Note: the PDK is modified. The flow below ran on IHP SG13G2 with a modified .lib file, in which the cells' delays, pin capacitances and power were randomly rescaled. The results are therefore not those of the original IHP SG13G2. The other PDK files (.lef, .gds, wire RC) are unchanged.

===== config.mk =====
export PLATFORM = ihp-sg13g2
export DESIGN_NAME = dmem_loader_flat
export DESIGN_NICKNAME = d
export VERILOG_FILES = /design/src/rtl/dmem_loader_if.sv /design/src/rtl/dmem_loader.sv /design/src/flat_wrapper.sv
export SDC_FILE = /design/constraint.sdc
export NUM_CORES = 1
export LEC_CHECK = 0
export BUFFER_PORTS_ARGS = -buffer_cell sg13g2_buf_2
export CORE_MARGIN = 18
export CORE_UTILIZATION = 40
export DETAILED_ROUTE_END_ITERATION = 12
export LIB_FILES = /design/modified/sg13g2_stdcell_typ_1p20V_25C.lib
export PLACE_DENSITY_LB_ADDON = 0.08
export SLEW_MARGIN = 20
export SYNTH_ARGS = -nofsm -noshare
export SYNTH_HDL_FRONTEND = slang
export SYNTH_SLANG_ARGS = --single-unit

===== constraint.sdc =====
create_clock -name clk -period 1.7 [get_ports clk]
set_clock_uncertainty 0.05 [all_clocks]
set_input_delay 0.255 -clock clk [delete_from_list [all_inputs] [get_ports clk]]
set_output_delay 0.255 -clock clk [all_outputs]
set_load 0.02 [all_outputs]

===== src/rtl/dmem_loader_if.sv =====
// Host byte-stream link plus dmem write port and frame status for dmem_loader.
interface dmem_loader_if #(
  parameter int unsigned DATA_W = 32
);
  logic [7:0]        in_data;
  logic              in_valid;
  logic              in_ready;
  logic [15:0]       a;
  logic [DATA_W-1:0] wd;
  logic              we;
  logic              busy;
  logic              done;
  logic              err;

  modport master (
    output in_data, in_valid,
    input  in_ready, a, wd, we, busy, done, err
  );

  modport slave (
    input  in_data, in_valid,
    output in_ready, a, wd, we, busy, done, err
  );
endinterface


===== src/rtl/dmem_loader.sv =====
// Parses ADDR(16) CNT(16) + 4*CNT payload bytes, packs big-endian words and
// writes them to dmem one per WR cycle; aborts a frame after TIMEOUT idle cycles.
module dmem_loader #(
  parameter int unsigned TIMEOUT = 1000000,
  parameter int unsigned DATA_W  = 32
) (
  input logic           clk,
  input logic           rst,
  dmem_loader_if.slave  bus
);

  typedef enum logic [2:0] {
    S_AH, S_AL, S_CH, S_CL, S_D, S_WR, S_DONE
  } state_t;

  localparam logic [23:0] TMO_LIM = 24'(TIMEOUT);

  state_t            state, state_nx;
  logic [15:0]       addr;
  logic [15:0]       cnt;
  logic [DATA_W-1:0] word;
  logic [1:0]        idx;
  logic [23:0]       tmo;

  logic in_frame, tmo_hit, ready, accept;

  always_ff @(posedge clk or posedge rst) begin
    if (rst) state <= S_AH;
    else     state <= state_nx;
  end

  always_comb begin
    state_nx = state;
    in_frame = (state == S_AL) || (state == S_CH) || (state == S_CL) || (state == S_D);
    tmo_hit  = in_frame && (tmo == TMO_LIM);
    // Blocking the handshake on the abort cycle keeps a byte from being taken and then dropped.
    ready    = !rst && ((state == S_AH) || in_frame) && !tmo_hit;
    accept   = ready && bus.in_valid;
    if (tmo_hit) begin
      state_nx = S_AH;
    end else begin
      unique case (state)
        S_AH:   if (accept) state_nx = S_AL;
        S_AL:   if (accept) state_nx = S_CH;
        S_CH:   if (accept) state_nx = S_CL;
        S_CL:   if (accept) state_nx = ({cnt[15:8], bus.in_data} == 16'h0000) ? S_DONE : S_D;
        S_D:    if (accept && idx == 2'd3) state_nx = S_WR;
        S_WR:   state_nx = (cnt == 16'd1) ? S_DONE : S_D;
        S_DONE: state_nx = S_AH;
        default: state_nx = S_AH;
      endcase
    end
  end

  always_ff @(posedge clk or posedge rst) begin
    if (rst) begin
      addr <= '0;
      cnt  <= '0;
      word <= '0;
      idx  <= '0;
      tmo  <= '0;
    end else begin
      if (accept) begin
        tmo <= '0;
        unique case (state)
          S_AH: addr[15:8] <= bus.in_data;
          S_AL: addr[7:0]  <= bus.in_data;
          S_CH: cnt[15:8]  <= bus.in_data;
          S_CL: begin
            cnt[7:0] <= bus.in_data;
            idx      <= '0;
          end
          S_D: begin
            word <= {word[DATA_W-9:0], bus.in_data};
            idx  <= idx + 2'd1;
          end
          default: ;
        endcase
      end else if (state == S_AH) begin
        tmo <= '0;
      end else if (in_frame && !tmo_hit) begin
        tmo <= tmo + 24'd1;
      end
      if (state == S_WR) begin
        cnt  <= cnt - 16'd1;
        addr <= addr + 16'd1;
      end
    end
  end

  assign bus.in_ready = ready;
  assign bus.a        = addr;
  assign bus.wd       = word;
  assign bus.we       = (state == S_WR);
  assign bus.busy     = in_frame || (state == S_WR);
  assign bus.done     = (state == S_DONE);
  assign bus.err      = tmo_hit;

endmodule

===== src/flat_wrapper.sv =====
// flat-port wrapper written by rule: the top's interface ports become plain ports
module dmem_loader_flat 
#(
  parameter int unsigned TIMEOUT = 1000000,
  parameter int unsigned DATA_W  = 32
)
  (clk, rst, bus_in_data, bus_in_valid, bus_in_ready, bus_a, bus_wd, bus_we, bus_busy, bus_done, bus_err);
  dmem_loader_if #(.DATA_W(DATA_W)) bus_i ();
  input logic clk;
  input logic rst;
  input wire logic [$bits(bus_i.in_data)-1:0] bus_in_data;
  input wire logic [$bits(bus_i.in_valid)-1:0] bus_in_valid;
  output wire logic [$bits(bus_i.in_ready)-1:0] bus_in_ready;
  output wire logic [$bits(bus_i.a)-1:0] bus_a;
  output wire logic [$bits(bus_i.wd)-1:0] bus_wd;
  output wire logic [$bits(bus_i.we)-1:0] bus_we;
  output wire logic [$bits(bus_i.busy)-1:0] bus_busy;
  output wire logic [$bits(bus_i.done)-1:0] bus_done;
  output wire logic [$bits(bus_i.err)-1:0] bus_err;
  assign bus_i.in_data = bus_in_data;
  assign bus_i.in_valid = bus_in_valid;
  assign bus_in_ready = bus_i.in_ready;
  assign bus_a = bus_i.a;
  assign bus_wd = bus_i.wd;
  assign bus_we = bus_i.we;
  assign bus_busy = bus_i.busy;
  assign bus_done = bus_i.done;
  assign bus_err = bus_i.err;
  dmem_loader #(.TIMEOUT(TIMEOUT), .DATA_W(DATA_W)) u_core (.clk(clk), .rst(rst), .bus(bus_i));
endmodule

===== ihp-sg13g2_excerpts/config.mk =====
# Excerpt of ihp-sg13g2/config.mk
# A value set with ?= is a default, which the design's own settings replace.
export DONT_USE_CELLS += \
sg13g2_lgcp_1 \
sg13g2_sighold \
sg13g2_slgcp_1 \
sg13g2_dfrbp_2
export IO_PLACER_V ?= Metal2
export IO_PLACER_H ?= Metal3
export MIN_ROUTING_LAYER    ?= Metal2
export MAX_ROUTING_LAYER    ?= Metal5

===== ihp-sg13g2_excerpts/tech.lef =====
# Excerpt of ihp-sg13g2/lef/sg13g2_tech.lef
LAYER Metal2
  TYPE ROUTING ;
  DIRECTION VERTICAL ;
  PITCH 0.48 ;
  WIDTH 0.20 ;
END Metal2
LAYER Metal3
  TYPE ROUTING ;
  DIRECTION HORIZONTAL ;
  PITCH 0.42 ;
  WIDTH 0.20 ;
END Metal3
LAYER Metal4
  TYPE ROUTING ;
  DIRECTION VERTICAL ;
  PITCH 0.48 ;
  WIDTH 0.20 ;
END Metal4
LAYER Metal5
  TYPE ROUTING ;
  DIRECTION HORIZONTAL ;
  PITCH 0.42 ;
  WIDTH 0.20 ;
END Metal5
# Excerpt of ihp-sg13g2/lef/sg13g2_stdcell.lef
SITE CoreSite
  CLASS CORE ;
  SIZE 0.48 BY 3.78 ;
END CoreSite

===== ihp-sg13g2_excerpts/setRC.tcl =====
# Excerpt of ihp-sg13g2/setRC.tcl
# Resistance in kohm and capacitance in pF, per um of wire. Final timing uses extracted values instead.
set_layer_rc -layer Metal2 -resistance 2.53519E-03 -capacitance 1.69121E-04
set_layer_rc -layer Metal3 -resistance 1.54329E-03 -capacitance 1.82832E-04
set_layer_rc -layer Metal4 -resistance 6.31424E-04 -capacitance 1.66454E-04
set_layer_rc -layer Metal5 -resistance 6.84051E-04 -capacitance 8.57431E-05
set_wire_rc -signal -resistance 2.07259E-03 -capacitance 1.73072E-04
set_wire_rc -clock -resistance 2.48603E-03 -capacitance 1.44812E-04

===== ihp-sg13g2_excerpts/modified/cells.lib =====
/* modified .lib: these are not the original PDK's values */
/* An excerpt, not the whole library; the values are the modified ones that the flow read. Cells:
   for some kinds of gate, the type with the most instances after synthesis (run 1). It also covers
   part of the worst setup path after synthesis (run 1). Delay tables are given for some arcs of
   that path, cut to the rows and columns near its slews and loads. Of an arc's conditions, only
   those that set its delay on the path are kept. Further tables are examples, with their first few
   index points only. Other cells, attributes and tables are omitted. */
/* /design/modified/sg13g2_stdcell_typ_1p20V_25C.lib (modified) */
library (sg13g2_stdcell_typ_1p20V_25C) {
  delay_model : table_lookup;
  capacitive_load_unit (1,pf);
  leakage_power_unit : "1pW";
  time_unit : "1ns";
  voltage_unit : "1V";
  nom_voltage : 1.2;
  power_lut_template (POWER_7x7ds1) {
    variable_1 : input_transition_time;
    variable_2 : total_output_net_capacitance;
  }
  lu_table_template (TIMING_DELAY_7x7ds1) {
    variable_1 : input_net_transition;
    variable_2 : total_output_net_capacitance;
  }
  power_lut_template (passive_POWER_7x1ds1) {
    variable_1 : input_transition_time;
  }
  cell (sg13g2_a21oi_1) {
    area : 9.072;
    cell_leakage_power : 97.3055;
    pin (Y) {
      direction : "output";
      function : "!((A1*A2)+B1)";
      timing () {
        related_pin : "A1";
        timing_sense : negative_unate;
        timing_type : combinational;
        cell_rise (TIMING_DELAY_7x7ds1) {
          index_1 ("0.0186, 0.0966, 0.174");
          index_2 ("0.001, 0.0234");
          values ( \
            "0.0347135, 0.13224", \
            "0.0537594, 0.15626", \
            "0.0641851, 0.176454" \
          );
        }
      }
    }
    pin (A1) {
      direction : "input";
      capacitance : 0.00316462;
    }
    pin (A2) {
      direction : "input";
      capacitance : 0.00320196;
    }
    pin (B1) {
      direction : "input";
      capacitance : 0.0030222;
    }
  }
  cell (sg13g2_and2_1) {
    area : 9.072;
    cell_leakage_power : 99.0792;
    pin (X) {
      direction : "output";
      function : "(A*B)";
    }
    pin (A) {
      direction : "input";
      capacitance : 0.00272054;
    }
    pin (B) {
      direction : "input";
      capacitance : 0.00271365;
    }
  }
  cell (sg13g2_and4_1) {
    area : 14.5152;
    pin (X) {
      direction : "output";
      function : "(A*B*C*D)";
      timing () {
        related_pin : "C";
        timing_sense : positive_unate;
        timing_type : combinational;
        cell_rise (TIMING_DELAY_7x7ds1) {
          index_1 ("0.0186, 0.0966");
          index_2 ("0.001, 0.0234");
          values ( \
            "0.107185, 0.172925", \
            "0.129548, 0.195516" \
          );
        }
      }
    }
    pin (A) {
      direction : "input";
      capacitance : 0.00253565;
    }
    pin (B) {
      direction : "input";
      capacitance : 0.0026705;
    }
    pin (C) {
      direction : "input";
      capacitance : 0.00266557;
    }
    pin (D) {
      direction : "input";
      capacitance : 0.00267409;
    }
  }
  cell (sg13g2_buf_1) {
    area : 7.2576;
    cell_leakage_power : 93.7694;
    pin (X) {
      direction : "output";
      function : "A";
    }
    pin (A) {
      direction : "input";
      capacitance : 0.00303294;
    }
  }
  cell (sg13g2_buf_16) {
    area : 45.36;
    pin (X) {
      direction : "output";
      function : "A";
      timing () {
        related_pin : "A";
        timing_sense : positive_unate;
        timing_type : combinational;
        cell_rise (TIMING_DELAY_7x7ds1) {
          index_1 ("0.0186, 0.0966, 0.174");
          index_2 ("0.001, 0.3744");
          values ( \
            "0.0593278, 0.137739", \
            "0.0992266, 0.178903", \
            "0.125108, 0.20692" \
          );
        }
      }
    }
    pin (A) {
      direction : "input";
      capacitance : 0.0228469;
    }
  }
  cell (sg13g2_buf_8) {
    area : 23.5872;
    pin (X) {
      direction : "output";
      function : "A";
      timing () {
        related_pin : "A";
        timing_sense : positive_unate;
        timing_type : combinational;
        cell_fall (TIMING_DELAY_7x7ds1) {
          index_1 ("0.0186, 0.0966");
          index_2 ("0.001, 0.1872, 0.312");
          values ( \
            "0.0668232, 0.136299, 0.17416", \
            "0.10621, 0.176968, 0.214893" \
          );
        }
      }
    }
    pin (A) {
      direction : "input";
      capacitance : 0.0114781;
    }
  }
  cell (sg13g2_dfrbpq_1) {
    area : 48.9888;
    cell_leakage_power : 500.306;
    pin (Q) {
      direction : "output";
      function : "IQ";
      timing () {
        related_pin : "CLK";
        timing_sense : non_unate;
        timing_type : rising_edge;
        cell_fall (TIMING_DELAY_7x7ds1) {
          index_1 ("0.0186, 0.0966");
          index_2 ("0.001, 0.0234");
          values ( \
            "0.112628, 0.152656", \
            "0.140083, 0.180203" \
          );
        }
      }
    }
    pin (CLK) {
      direction : "input";
      capacitance : 0.00246502;
      internal_power () {
        rise_power (passive_POWER_7x1ds1) {
          index_1 ("0.0186, 0.0966, 0.174");
          values ( \
            "0.0118201, 0.0114067, 0.011435" \
          );
        }
      }
    }
    pin (D) {
      direction : "input";
      capacitance : 0.00126346;
    }
    pin (RESET_B) {
      direction : "input";
      capacitance : 0.00452713;
    }
    ff (IQ,IQN) {
      clear : "RESET_B'";
      clocked_on : "CLK";
      next_state : "D";
    }
  }
  cell (sg13g2_inv_1) {
    area : 5.4432;
    cell_leakage_power : 30.2415;
    pin (Y) {
      direction : "output";
      function : "!(A)";
      timing () {
        related_pin : "A";
        timing_sense : negative_unate;
        timing_type : combinational;
        cell_rise (TIMING_DELAY_7x7ds1) {
          index_1 ("0.0186, 0.0966");
          index_2 ("0.001, 0.0234, 0.039");
          values ( \
            "0.0125445, 0.0517871, 0.0781636", \
            "0.0242984, 0.0777012, 0.105129" \
          );
        }
      }
    }
    pin (A) {
      direction : "input";
      capacitance : 0.00289612;
    }
  }
  cell (sg13g2_mux2_1) {
    area : 18.144;
    cell_leakage_power : 133.023;
    pin (X) {
      direction : "output";
      function : "(!S*A0)+(S*A1)";
      timing () {
        related_pin : "A0";
        timing_sense : positive_unate;
        timing_type : combinational;
        cell_rise (TIMING_DELAY_7x7ds1) {
          index_1 ("0.0186, 0.0966");
          index_2 ("0.001, 0.0234");
          values ( \
            "0.0466575, 0.0883638", \
            "0.0676308, 0.109534" \
          );
        }
      }
      internal_power () {
        related_pin : "S";
        rise_power (POWER_7x7ds1) {
          index_1 ("0.0186, 0.0966");
          index_2 ("0.001, 0.0234, 0.039");
          values ( \
            "0.0100752, 0.0104977, 0.0105282", \
            "0.00997383, 0.0103749, 0.0104397" \
          );
        }
      }
    }
    pin (A0) {
      direction : "input";
      capacitance : 0.00308641;
    }
    pin (A1) {
      direction : "input";
      capacitance : 0.00320192;
    }
    pin (S) {
      direction : "input";
      capacitance : 0.00560584;
    }
  }
  cell (sg13g2_nand2_1) {
    area : 7.2576;
    cell_leakage_power : 55.247;
    pin (Y) {
      direction : "output";
      function : "!(A*B)";
    }
    pin (A) {
      direction : "input";
      capacitance : 0.00366513;
    }
    pin (B) {
      direction : "input";
      capacitance : 0.00378221;
    }
  }
  cell (sg13g2_nand3_1) {
    area : 9.072;
    pin (Y) {
      direction : "output";
      function : "!(A*B*C)";
      timing () {
        related_pin : "A";
        timing_sense : negative_unate;
        timing_type : combinational;
        cell_fall (TIMING_DELAY_7x7ds1) {
          index_1 ("0.0186, 0.0966");
          index_2 ("0.001, 0.0234, 0.039");
          values ( \
            "0.0395366, 0.162219, 0.245975", \
            "0.0624785, 0.195373, 0.279607" \
          );
        }
      }
    }
    pin (A) {
      direction : "input";
      capacitance : 0.00365731;
    }
    pin (B) {
      direction : "input";
      capacitance : 0.00382205;
    }
    pin (C) {
      direction : "input";
      capacitance : 0.00378355;
    }
  }
  cell (sg13g2_nor2_1) {
    area : 7.2576;
    cell_leakage_power : 38.974;
    pin (Y) {
      direction : "output";
      function : "!(A+B)";
    }
    pin (A) {
      direction : "input";
      capacitance : 0.00392248;
    }
    pin (B) {
      direction : "input";
      capacitance : 0.00376559;
    }
  }
  cell (sg13g2_nor4_2) {
    area : 21.7728;
    pin (Y) {
      direction : "output";
      function : "!(A+B+C+D)";
      timing () {
        related_pin : "B";
        timing_sense : negative_unate;
        timing_type : combinational;
        cell_rise (TIMING_DELAY_7x7ds1) {
          index_1 ("0.0186, 0.0966, 0.174");
          index_2 ("0.001, 0.0468, 0.078");
          values ( \
            "0.0627772, 0.224913, 0.333777", \
            "0.0777455, 0.240666, 0.349747", \
            "0.0874876, 0.253194, 0.362505" \
          );
        }
      }
    }
    pin (A) {
      direction : "input";
      capacitance : 0.00742896;
    }
    pin (B) {
      direction : "input";
      capacitance : 0.00737514;
    }
    pin (C) {
      direction : "input";
      capacitance : 0.00731696;
    }
    pin (D) {
      direction : "input";
      capacitance : 0.00713882;
    }
  }
  cell (sg13g2_o21ai_1) {
    area : 9.072;
    cell_leakage_power : 110.177;
    pin (Y) {
      direction : "output";
      function : "!((A1+A2)*B1)";
      timing () {
        related_pin : "B1";
        timing_sense : negative_unate;
        timing_type : combinational;
        when : "(!A1 * A2)";
        cell_rise (TIMING_DELAY_7x7ds1) {
          index_1 ("0.0966, 0.174");
          index_2 ("0.001, 0.0234");
          values ( \
            "0.0389938, 0.11486", \
            "0.0487596, 0.143091" \
          );
        }
      }
      internal_power () {
        related_pin : "B1";
        rise_power (POWER_7x7ds1) {
          index_1 ("0.0186, 0.0966, 0.174");
          index_2 ("0.001, 0.0234");
          values ( \
            "0.00139817, 0.00182217", \
            "0.00127155, 0.00162731", \
            "0.00139397, 0.00150788" \
          );
        }
      }
    }
    pin (A1) {
      direction : "input";
      capacitance : 0.00438302;
    }
    pin (A2) {
      direction : "input";
      capacitance : 0.00434278;
    }
    pin (B1) {
      direction : "input";
      capacitance : 0.00417252;
    }
  }
  cell (sg13g2_or3_1) {
    area : 12.7008;
    cell_leakage_power : 67.0577;
    pin (X) {
      direction : "output";
      function : "(A+B+C)";
      timing () {
        related_pin : "A";
        timing_sense : positive_unate;
        timing_type : combinational;
        cell_rise (TIMING_DELAY_7x7ds1) {
          index_1 ("0.0186, 0.0966");
          index_2 ("0.001, 0.0234, 0.039");
          values ( \
            "0.0490629, 0.10047, 0.133689", \
            "0.0801359, 0.131843, 0.165032" \
          );
        }
      }
    }
    pin (A) {
      direction : "input";
      capacitance : 0.00267206;
    }
    pin (B) {
      direction : "input";
      capacitance : 0.00260346;
    }
    pin (C) {
      direction : "input";
      capacitance : 0.00247517;
    }
  }
  cell (sg13g2_xor2_1) {
    area : 14.5152;
    cell_leakage_power : 160.791;
    pin (X) {
      direction : "output";
      function : "(A^B)";
      timing () {
        related_pin : "A";
        timing_sense : non_unate;
        timing_type : combinational;
        cell_rise (TIMING_DELAY_7x7ds1) {
          index_1 ("0.0186, 0.0966, 0.174");
          index_2 ("0.001, 0.0234, 0.039");
          values ( \
            "0.0575517, 0.186854, 0.275412", \
            "0.0855928, 0.219292, 0.308138", \
            "0.102753, 0.246597, 0.336188" \
          );
        }
      }
    }
    pin (A) {
      direction : "input";
      capacitance : 0.00563036;
    }
    pin (B) {
      direction : "input";
      capacitance : 0.0050329;
    }
  }
}

(results with the modified .lib)
== Word level (Yosys, flattened, before mapping) ==
Cells that the tools add are included.
Storage, ports and cells
  flip-flop bits (word level): 93
  bits of input ports: 11
  output and inout port bits: 53
  logic and storage cells: 76
Cells by class
  $add $sub $neg: 4
  eq/ne operators: 14
  muxes and demuxes: 21
  reductions and logical operators: 29
Operators with widths (count)
  24-bit two-way mux: 3
  16-bit two-way mux: 4
  8-bit two-way mux: 4
  24-bit by 1-bit adder with 24-bit output, second input constant: 1
  24-bit by 20-bit == test with 1-bit output, second input constant: 1
  3-bit two-way mux: 6
  3-bit one-hot mux with 6 select lines: 1
  16-bit by 1-bit adder with 16-bit output, second input constant: 1
  16-bit by 1-bit == test with 1-bit output, second input constant: 1
  16-bit logical NOT: 1
  16-bit by 1-bit subtractor with 16-bit output, second input constant: 1
  3-bit by 1-bit != test with 1-bit output, second input constant: 4
  2-bit AND reduction: 6
  2-bit nonzero test: 6
  3-bit == test, second input constant: 3
  3-bit by 2-bit == test with 1-bit output, second input constant: 2
  1-bit logical AND: 6
  1-bit logical OR: 5
  5-bit AND reduction: 1
  2-bit two-way mux: 2
  2-bit one-hot mux with 2 select lines: 1
  3-bit by 1-bit == test with 1-bit output, second input constant: 1
  3-bit logical NOT: 1
  3-bit by 2-bit != test with 1-bit output, second input constant: 1
  4 further kinds: 5

== Logic depth before layout (Yosys ltp) ==
Gate-level depths: netlist (run 1).
  depth in word-level cells: 12
  mapped depth: 10
  gate-level depth less buffers: 6

== Least setup slack after synthesis (run 1) ==
Ideal clock, no wire load.
  kind: reg-to-output
  start: register u_core.tmo[0]
  end: output port bus_in_ready
  data arrival time: 1.008 ns
  required time: 1.395 ns
  path slack: 0.387 ns
  cell stages (with the launch flop): 10
  path buffers: 4
  cell sequence: dfrbpq_1 buf_8 nor4_2 and4_1 buf_8 nand3_1 o21ai_1 buf_8 buf_16 nor2_1
Between the ends
  longest elaborated chain between the ends: 4
RTL lines
  start: declaration: line dmem_loader.sv:23  | logic [23:0] tmo;
  start signal: assignment: line dmem_loader.sv:82  | tmo <= tmo + 24'd1;
  24-bit by 20-bit == test with 1-bit output: line dmem_loader.sv:35  | tmo_hit = in_frame && (tmo == TMO_LIM);
  1-bit logical AND: line dmem_loader.sv:35
  1-bit logical NOT: line dmem_loader.sv:37  | ready = !rst && ((state == S_AH) || in_frame) && !tmo_hit;
  1-bit logical AND: line dmem_loader.sv:37
  end: declaration: line flat_wrapper.sv:13  | output wire logic [$bits(bus_i.in_ready)-1:0] bus_in_ready;
Every way passes these cells.

== Worst setup path after layout (run 1) ==
  start: register u_core.tmo[4]
  end: output port bus_in_ready
Same word-level chain as after synthesis.

== Use of the excerpt's cells after synthesis (run 1) ==
Instances and area
  dfrbpq_1: count 93, area 4556.0 sq um
  nor2_1: count 51, area 370.1 sq um
  o21ai_1: count 42, area 381.0 sq um
  mux2_1: count 35, area 635.0 sq um
  a21oi_1: count 33, area 299.4 sq um
  nand2_1: count 32, area 232.2 sq um
  nand3_1: count 26, area 235.9 sq um
  inv_1: count 22, area 119.8 sq um
  buf_1: count 13, area 94.3 sq um
  xor2_1: count 9, area 130.6 sq um
  and2_1: count 9, area 81.6 sq um
  buf_8: count 8, area 188.7 sq um
  or3_1: count 8, area 101.6 sq um
  and4_1: count 5, area 72.6 sq um
  nor4_2: count 3, area 65.3 sq um
  buf_16: count 1, area 45.4 sq um
  other types (17): count 144, area 1634.3 sq um
  total: count 534, area 9243.9 sq um

== Slew, load and delay along the worst setup path after synthesis (run 1) ==
Ideal clock, no wire load.
Launch
  kind: reg-to-output
  launch clock arrival: 0.0000 ns
Arcs
  dfrbpq_1: pins CLK to Q, edge in and out rise to fall, slew at the input 0.0000 ns, output load 0.0113 pF, arc delay 0.1244 ns, output arrival 0.1244 ns
  buf_8: pins A to X, edge in and out fall to fall, slew at the input 0.0321 ns, output load 0.0343 pF, arc delay 0.0861 ns, output arrival 0.2106 ns
  nor4_2: pins B to Y, edge in and out fall to rise, slew at the input 0.0305 ns, output load 0.0067 pF, arc delay 0.0852 ns, output arrival 0.2958 ns
  and4_1: pins C to X, edge in and out rise to rise, slew at the input 0.0704 ns, output load 0.0117 pF, arc delay 0.1534 ns, output arrival 0.4492 ns
  buf_8: pins A to X, edge in and out rise to rise, slew at the input 0.0570 ns, output load 0.0216 pF, arc delay 0.0876 ns, output arrival 0.5368 ns
  nand3_1: pins A to Y, edge in and out rise to fall, slew at the input 0.0276 ns, output load 0.0180 pF, arc delay 0.1363 ns, output arrival 0.6731 ns
  o21ai_1: pins B1 to Y, edge in and out fall to rise, slew at the input 0.1541 ns, output load 0.0117 pF, arc delay 0.0889 ns, output arrival 0.7620 ns
  buf_8: pins A to X, edge in and out rise to rise, slew at the input 0.1204 ns, output load 0.0421 pF, arc delay 0.1248 ns, output arrival 0.8868 ns
  buf_16: pins A to X, edge in and out rise to rise, slew at the input 0.0408 ns, output load 0.0432 pF, arc delay 0.0796 ns, output arrival 0.9664 ns
  nor2_1: pins B to Y, edge in and out rise to fall, slew at the input 0.0272 ns, output load 0.0200 pF, arc delay 0.0416 ns, output arrival 1.0080 ns
At the end point
  data arrival time: 1.0080 ns
  required time: 1.3950 ns
  path slack: 0.3870 ns

(results with the modified .lib)
==> results.md, run 1 <==
* Power density over cell area at 708 nW/um2
* Crit-path max FO at 8
* Clk root buf: buf_8
* Critical Path End Type: primary output
* Metal2 WL at 9.33 mm
* Yosys warnings at 1
* Nature of the critical path startpoint: flop
* Worst Hold Depth at 3
* Reg power frac at 0.576
* Synth cell types at 33
* Maximum clock rate at 0.636 GHz
* Placer Congestion at 0.489
* Worst slew pin tran at 355 ps
* H-tree depth at 4
* Clock-pin slew on the worst setup and hold paths at 30 ps
* Mapped Nets at 545
* Chip Height at 188 um
* GRT Total Usage at 0.0710
* Internal Power at 5.66 mW
* Metal3 routed WL at 8.71 mm
* First-pass GRT wire length at 29.0 mm
* Post-Syn Area at 9240 um2
* Final-report hold violation count at 0
* Clock power frac at 0.262
* Number of antenna violations at the first check in global routing at 0
* Hpwl dp at 14.1 mm
* I/O Pins at 64
* Final setup TNS at 0 ps
* Setup ws final at 129 ps
* Detail Route Antenna Nets at 0
* Path depth of the worst reg2reg path at 8
* Vias at 4244
* Arr. time, crit path at 1270 ps
* Max clock buf depth at 2
* Seq/Total Area, Yosys at 0.493
* Share of cells above drive strength 1 at 0.154
* Die area at 35400 um2
* Sw frac at 0.235
* Total power at 7.40 mW
* Relative slew slack at 0.858
* RSZ-0062 raised after global routing: no
* Worst path required time at 1390 ps
* Hold Crit Class: in2reg
* Peak VDD IR at 0.00532 V
* # DRC at 0
* DP Cell Count at 603
* Combinational fraction of design power at 0.162
* # Taps at 0
* Synthesized area per cell at 17.3 um2
* Length of routed Metal4 wiring at 480 um
* Post-route insts no fill at 625
* PortBufs at 63
* Register bit total from synthesis at 93
* Leak pwr at 441 nW
* Period minus WS final at 1570 ps
* Crit path kind: reg2out
* Cells after Synth at 534
* Max cap viols at 0
* Net switching power at 1.74 mW
* Failing checks: fanout limit
* Core area at 22400 um2
* Hold-fix buffers, CTS at 0
* Slew Limit Fails at 0
* Final instance area at 10500 um2
* Status: finished, violations left
* DP Area at 9650 um2
* Drt pass-1 iters at 4
* Pins over their fanout limit at 1
* Final period util at 0.924
* CTS Buf Count at 17
* CTS tree: done
* Setup-failing EPs final at 0
* DR iter-0 viols at 231
* WL final at 18.5 mm
* Synth-to-Final Area Change at 13.1%
* Clk sinks at 93
* Initial Util at 0.413
* Vias in the first global route at 4234
* Die width at 188 um
* Routed vias/inst at 6.79
* Pre-CTS WS at 244 ps
* Nets at 635
* Pin count of the biggest net entering global routing at 17
* Total grt overflow at 0
* Row count at 39
* Antenna fix cells at 0
* Routed wire per std cell at 29.7 um
* Clk Latency, worst-skew pair at 370 ps
==> timing repair <==
| item | in CTS | in global routing |
|---|---|---|
| setup buffers | 2 | 0 |
| pin swaps | 2 | 0 |
| gates resized for setup | 0 | 3 |
| endpoints found under the setup margin | 2 | 2 |
==> worst max-delay path: stages (launching register included) <==
cell,delay [ps]
dfrbpq_1,200
nor4_2,110
and4_2,200
a21oi_1,110
o21ai_1,140
nor2_1,40
buf_2,100
==> stage by stage <==
step | hold WS, ps | util
2_1_floorplan | 154 | -
3_3_place_gp | 159 | 0.432
3_5_place_dp | 159 | 0.432
4_1_cts | 27.4 | 0.467
5_1_grt | 2.55 | 0.467
6_report | 48.4 | 0.467
==> cells in the mapped netlist, drive strengths merged <==
cell / instances / area share
nand4: 19 / 0.022
or2: 6 / 0.0059
nand2: 32 / 0.025
buf: 38 / 0.058
and4: 5 / 0.0079
nor2: 51 / 0.040
nand3: 26 / 0.026
or4: 3 / 0.0047
xor2: 9 / 0.014
and3: 6 / 0.0082
a22oi: 12 / 0.014
a221oi: 6 / 0.0094
nor2b: 8 / 0.0079
nor3: 25 / 0.025
inv: 22 / 0.013
a21o: 7 / 0.0096
nand2b: 7 / 0.0069
nor4: 12 / 0.018
mux2: 35 / 0.069
o21ai: 42 / 0.041
and2: 9 / 0.0088
or3: 8 / 0.011
dfrbpq: 93 / 0.49
a21oi: 37 / 0.039
xnor2: 7 / 0.011
nand3b: 9 / 0.012
==> cells in the final DEF (no fill, tap or decap) <==
cell type	instances
nor4_2	4
a21o_1	7
nand4_1	19
a221oi_1	6
xor2_1	9
nor3_2	1
and3_1	6
dfrbpq_1	93
or2_1	6
or4_1	3
nor3_1	24
or3_1	8
nand3b_1	9
xnor2_1	7
a21oi_2	4
a21oi_1	33
nor2_1	51
nand3_1	26
buf_16	16
nand2b_1	7
buf_8	4
nor4_1	8
mux2_1	35
nor2b_1	8
and2_1	9
and4_1	4
inv_1	25
buf_2	65
and4_2	1
buf_1	41
o21ai_1	42
a22oi_1	12
nand2_2	1
nand2_1	31
==> routing by layer <==
layer / share of wire / GRT usage / vias to the layer above
Metal3: 0.47 / 0.119 / 90
Metal5: 0.00049 / 0 / -
Metal4: 0.026 / 0 / 2
Metal2: 0.50 / 0.171 / 2005
Metal1: - / - / 2147
==> flip-flops by register name (all words and copies together), names as in the netlist <==
signal,count
u_core.bus.wd,32
u_core.tmo,24
u_core.bus.a,16
u_core.cnt,16
u_core.state,3
u_core.idx,2
==> final timing paths <==
| check | slack [ps] | end | start |
|---|---|---|---|
| worst max-delay path | 130 | bus_in_ready | u_core.tmo[4] |
| worst min-delay path | 50 | u_core.cnt[1] | bus_in_data[1] |
| worst max register to register | 260 | u_core.tmo[22] | u_core.tmo[4] |
| worst min register to register | 160 | u_core.bus.wd[24] | u_core.bus.wd[24] |
| max in group asynchronous | 970 | u_core.bus.a[5] | rst |
| min in group asynchronous | 130 | u_core.tmo[17] | rst |
==> power by group through the flow <==
stage	clock network [mW]	registers (mW)	logic [mW]
floorplan	0	4.40	0.641
global placement	0	4.28	1.21
detailed placement	0	4.29	1.21
CTS	1.99	4.27	1.22
global route	2.08	4.33	1.31
finish	1.94	4.26	1.20
==> area by class of cell <==
type                            count  area [um2]
Clock buffer                       17         749
Clock inverter                      3        16.3
Fill cell                        1307       11900
Inverter                           22         120
Multi-Input combinational cell    381        4050
Sequential cell                    93        4560
Timing Repair Buffer              109         958
==> logic make-up (layout without fill, tap and decap cells) <==
logic type             count (synthesis)  after routing  synth area share
AO/OA/AOI/OAI                        104            104             0.113
XOR/XNOR                              16             16            0.0251
buffers and inverters                 60            151            0.0707
multiplexers                          35             35            0.0687
AND/OR/NAND/NOR                      226            226             0.230
flip-flops                            93             93             0.493
(Power assumes the default switching activity.)
==> inputs of run 2 (changes only) <==
- ABC_AREA: not set -> 1
- CORE_UTILIZATION: 40 -> 44
- PLACE_DENSITY: not set -> 0.65
- PLACE_DENSITY_LB_ADDON: 0.08 -> not set
(results with the modified .lib)
==> results.md, run 2 <==
* Placer Congestion at 0.515
* Crit path kind: reg2out
* Commonest non-fill, non-tap cell in the layout: nor2_1
* Internal Power at 6.52 mW
* Crit Reg-Reg Startpoint: u_core.state[0]
* WL final at 16.6 mm
* Clock power frac at 0.209
* Seq/Total Area, Yosys at 0.498
* Vias in the first global route at 4487
* Metal2 WL at 8.45 mm
* # DRC at 0
* Power density over cell area at 871 nW/um2
* Clk root buf: buf_8
* Combinational fraction of design power at 0.278
* Pin count of the biggest net entering global routing at 17
* Setup-failing EPs final at 0
* DP Cell Count at 733
* Mapped Nets at 655
* GRT Total Usage at 0.0710
* # Taps at 0
* FF-to-FF End: u_core.bus.wd[9]
* Ranking of synthesized cells by area: dfrbpq_1 50%, nor2_1 13%, inv_1 7.7%
* Post-synth top cells: 164 x nor2_1, 129 x inv_1, 93 x dfrbpq_1
* Maximum clock rate at 0.638 GHz
* Routed wire per std cell at 21.9 um
* H-tree depth at 4
* Register bit total from synthesis at 93
* Fillers at 1133
* Arr. time, crit path at 1260 ps
* Period minus WS final at 1570 ps
* Prevailing post-synth register cell: dfrbpq_1
* Endpoint, Worst Hold: u_core.bus.wd[2]
* I/O Pins at 64
* Worst Hold Depth at 2
* Max clock buf depth at 2
* CTS Buf Count at 17
* Leak pwr at 360 nW
* Clk Latency, worst-skew pair at 370 ps
* Total grt overflow at 0
* CTS tree: done
* Clock-pin slew on the worst setup and hold paths at 30 ps
* Slew Limit Fails at 0
* Most common cell in the netlist: nor2_1
* Path depth of the worst reg2reg path at 13
* Hpwl dp at 13.2 mm
* Die area at 32400 um2
* First-pass GRT wire length at 27.3 mm
* DR iter-0 viols at 222
* Final-report hold violation count at 0
* Worst Hold Launch: bus_in_data[2]
* Reg power frac at 0.513
* Peak VDD IR at 0.0181 V
* Length of routed Metal4 wiring at 348 um
* Hold Crit Class: in2reg
* Vias at 4413
* Flop2flop setup slack at 280 ps
* Final period util at 0.922
* PortBufs at 63
* Net switching power at 2.76 mW
* Final setup TNS at 0 ps
* Initial Util at 0.455
* Sw frac at 0.297
* Synthesized area per cell at 14.2 um2
* Synth cell types at 32
* Metal3 routed WL at 7.81 mm
* Max reg flops at 32
* Top cell type's share of synthesized area at 0.498
* Detail Route Antenna Nets at 0
* Cells after Synth at 644
* Die width at 180 um
* Post-Syn Area at 9140 um2
* Nets at 769
* Antenna fix cells at 0
* Worst path required time at 1390 ps
* RSZ-0062 raised after global routing: no
* Share of cells above drive strength 1 at 0.149
* Drt pass-1 iters at 4
* Core area at 20100 um2
* Failing checks: fanout limit
* Pins over their fanout limit at 1
* Number of antenna violations at the first check in global routing at 0
* Yosys warnings at 1
* Uppermost routed layer: Metal4
* Chip Height at 180 um
* Max cap viols at 0
* Nature of the critical path startpoint: flop
* Routed vias/inst at 5.81
* Status: finished, violations left
* Worst slew pin tran at 243 ps
* Synth-to-Final Area Change at 16.5%
* Clk sinks at 93
* Post-synth top area cell: dfrbpq_1
* Commonest non-fill, non-tap cells in the layout: 164 x nor2_1, 132 x inv_1, 93 x dfrbpq_1
* Post-layout util at 0.530
* Row count at 37
* Relative slew slack at 0.903
* Crit-path max FO at 6
* Critical Path End Type: primary output
* Post-route insts no fill at 759
-- run 2: cell types whose count changed in the layout (fill, tap and decap cells not counted), sizes merged, moves of 15 or more --
cell,delta
a21oi,+28
inv,+113
mux2,-24
nand2,-16
nand3,-23
nand4,-15
nor2,+120
nor2b,+15
nor3,+47
o21ai,-39
-- run 2: logic make-up (layout without fill, tap and decap cells) --
family          after synthesis  count (layout)  share of synthesized area
flops                        93              93                      0.498
compound gates               76              76                     0.0835
xor+xnor                      1               1                    0.00159
simple gates                312             312                      0.285
buf+inv                     151             266                      0.109
mux                          11              11                     0.0218
-- run 2: power groups by stage --
| stage | Combinational, mW | Sequential (mW) | Clock, mW |
|---|---|---|---|
| finish | 2.58 | 4.76 | 1.94 |
| global route | 2.88 | 4.84 | 2.06 |
| CTS | 2.61 | 4.77 | 1.98 |
| detailed placement | 2.59 | 4.79 | 0 |
| global placement | 2.55 | 4.77 | 0 |
| floorplan | 1.57 | 4.97 | 0 |
-- run 2: what timing repair did --
| action | in CTS | in global routing |
|---|---|---|
| setup endpoints to repair | 0 | 1 |
| endpoints found under the hold margin | 6 | 0 |
| hold buffers | 6 | 0 |
| setup buffers | 0 | 0 |
| resized for setup | 0 | 2 |
-- run 2: layout make-up --
class,instances,area [um2],share of cell area
Clock buffer,17,749,0.0704
Clock inverter,3,16.3,0.00153
Inverter,135,749,0.0704
Multi-Input combinational cell,400,3600,0.338
Sequential cell,93,4560,0.428
Timing Repair Buffer,111,978,0.0919
-- run 2: worst max-delay path by stage --
| stage | startpoint | to | slack, ps | cells past startpoint |
|---|---|---|---|---|
| detailed placement | u_core.state[0] | u_core.bus.wd[9] | 290 | 13 |
| finish | u_core.tmo[13] | bus_in_ready | 130 | 10 |
| floorplan | rst | u_core.bus.a[0] | 410 | 1 |
| CTS | u_core.tmo[13] | bus_in_ready | 40 | 10 |
| global route | u_core.tmo[6] | bus_in_ready | 2 | 9 |
| global placement | u_core.state[0] | u_core.bus.wd[12] | 330 | 13 |
-- run 2: critical path: stages, from the launching register on --
cell and delay [ps]:
dfrbpq_1 130, inv_1 60, nand3_1 120, nor4_2 80
nand2_1 80, nor2_2 90, nor2_2 50, inv_2 50
buf_2 130, nor2_1 30, buf_2 100
-- run 2: through the flow --
stage | hold slack [ps] | total power [mW] | cell area (um2) | worst slack (ps)
2_1_floorplan | 141 | 6.54 | 9140 | 408
3_3_place_gp | 152 | 7.32 | 9770 | 331
3_5_place_dp | 155 | 7.38 | 9770 | 290
4_1_cts | 11.1 | 9.35 | 10600 | 42.3
5_1_grt | 9.81 | 9.78 | 10600 | 1.66
6_report | 23.0 | 9.28 | 10600 | 133
-- run 2: metal layers --
| layer | vias to the layer above | global-route usage |
|---|---|---|
| Metal2 | 1985 | 0.170 |
| Metal5 | - | 0 |
| Metal3 | 85 | 0.119 |
| Metal1 | 2343 | - |
| Metal4 | 0 | 0 |
==> inputs of run 3 (changes only) <==
- clock period: 1.7 -> 2 ns (I/O delays scaled with it)
(results with the modified .lib)
==> results.md, run 3 (synthesized netlist as in run 2, its figures left out) <==
* Clk Latency, worst-skew pair at 360 ps
* Max cap viols at 0
* Setup-failing EPs final at 0
* CTS tree: done
* Fillers at 1141
* Die area at 32400 um2
* Hpwl dp at 13.2 mm
* H-tree depth at 4
* Pins over their fanout limit at 1
* Combinational fraction of design power at 0.278
* Relative slew slack at 0.893
* Arr. time, crit path at 1380 ps
* Final period util at 0.865
* Vias at 4380
* Slowest cell on the critical path: buf_1
* GRT Total Usage at 0.0718
* WL final at 16.7 mm
* PortBufs at 63
* Crit-path max FO at 8
* I/O Pins at 64
* Internal Power at 5.53 mW
* Max clock buf depth at 2
* Number of antenna violations at the first check in global routing at 0
* Slew Limit Fails at 0
* Metal3 routed WL at 7.61 mm
* First-pass GRT wire length at 27.6 mm
* Routed wire per std cell at 22.2 um
* Length of routed Metal4 wiring at 322 um
* Status: finished, violations left
* Clk root buf: buf_8
* DR iter-0 viols at 268
* Pin count of the biggest net entering global routing at 17
* Vias in the first global route at 4420
* Total power at 7.89 mW
* Nature of the critical path startpoint: flop
* Die width at 180 um
* Row count at 37
* Initial Util at 0.455
* Nets at 760
* Critical Path End Type: primary output
* Drt pass-1 iters at 4
* Peak VDD IR at 0.0159 V
* Commonest non-fill, non-tap cell in the layout: nor2_1
* Worst slew pin tran at 267 ps
* Placer Congestion at 0.519
* Sw frac at 0.299
* Core area at 20100 um2
* Hold-fix buffers, CTS at 0
* Uppermost routed layer: Metal5
* Failing checks: fanout limit
* Post_cts resized at 0
* Final setup TNS at 0 ps
* CTS Buf Count at 17
* Critical path, cell by cell: nor4_1 > and2_1 > nand3_1 > nor2_2 > nor2_2 > inv_2 > buf_1 > nor2_1 > buf_2
* Crit path kind: reg2out
* Clk sinks at 93
* Setup bufs post-CTS at 0
* Synth-to-Final Area Change at 15.0%
* Clock-pin slew on the worst setup and hold paths at 30 ps
* Max reg flops at 32
* Slowest stage delay, CP at 220 ps
* Cell mode on critical path: nor2_2
* Detail Route Antenna Nets at 0
* Chip Height at 180 um
* Net switching power at 2.36 mW
* Share of cells above drive strength 1 at 0.148
* Clock power frac at 0.210
* Final-report hold violation count at 0
* Power density over cell area at 750 nW/um2
* Maximum clock rate at 0.578 GHz
* # Taps at 0
* Metal2 WL at 8.72 mm
* Total grt overflow at 0
* Period minus WS final at 1730 ps
* Leak pwr at 362 nW
* Reg power frac at 0.512
* Antenna fix cells at 0
* Routed vias/inst at 5.84
* Worst path required time at 1650 ps
* # DRC at 0
* Hold Crit Class: in2reg
* Commonest non-fill, non-tap cells in the layout: 164 x nor2_1, 132 x inv_1, 93 x dfrbpq_1
* RSZ-0062 raised after global routing: no
run 3: cell count changes in the layout (fill, tap and decap cells not counted):
cell	change
nor4_1	+1
dlygate4sd3_1	-6
nor4_2	-1
buf_2	-1
buf_1	-2
run 3: stage by stage:
step / instance area [um2] / hold WS, ps / utilization / std cells / worst slack (ps)
2_1_floorplan: 9140 / 141 / - / 644 / 663
6_report: 10500 / 53.0 / 0.524 / 750 / 269
3_5_place_dp: 9750 / 153 / 0.486 / 730 / 511
3_3_place_gp: 9750 / 150 / 0.486 / 730 / 542
4_1_cts: 10500 / 20.9 / 0.524 / 750 / 266
5_1_grt: 10500 / 28.8 / 0.524 / 750 / 92.2
run 3: critical path: cells and delay by family (launching register included):
kind	cells	cell delay [ps]
simple gates	6	500
flops	1	150
buf+inv	3	360
run 3: worst paths after layout:
path,startpoint,end,slack (ps),cells after the start
min,bus_in_data[7],u_core.bus.wd[7],50,3
min in group asynchronous,rst,u_core.bus.wd[2],160,2
max reg2reg,u_core.state[0],u_core.bus.wd[12],500,13
max,u_core.tmo[4],bus_in_ready,270,9
max in group asynchronous,rst,u_core.tmo[23],1140,5
min reg2reg,u_core.bus.wd[16],u_core.bus.wd[24],160,2
run 3: layout make-up:
| cell class | instances | area [um2] | share of cell area |
|---|---|---|---|
| inverters | 135 | 749 | 0.0713 |
| multi-input cells | 400 | 3590 | 0.341 |
| clock inverters | 3 | 16.3 | 0.00155 |
| repair buffers | 102 | 856 | 0.0814 |
| clock buffers | 17 | 749 | 0.0713 |
| flip-flops and latches | 93 | 4560 | 0.433 |
run 3: power by group through the flow:
stage	registers [mW]	clock network, mW	logic, mW
floorplan	4.23	0	1.33
global placement	4.05	0	2.16
detailed placement	4.07	0	2.20
CTS	4.04	1.68	2.22
global route	4.11	1.75	2.45
finish	4.04	1.65	2.19
run 3: per-layer routing:
layer	vias up	track usage
Metal4	2	0.000547
Metal5	-	0
Metal3	87	0.118
Metal1	2321	-
Metal2	1970	0.175
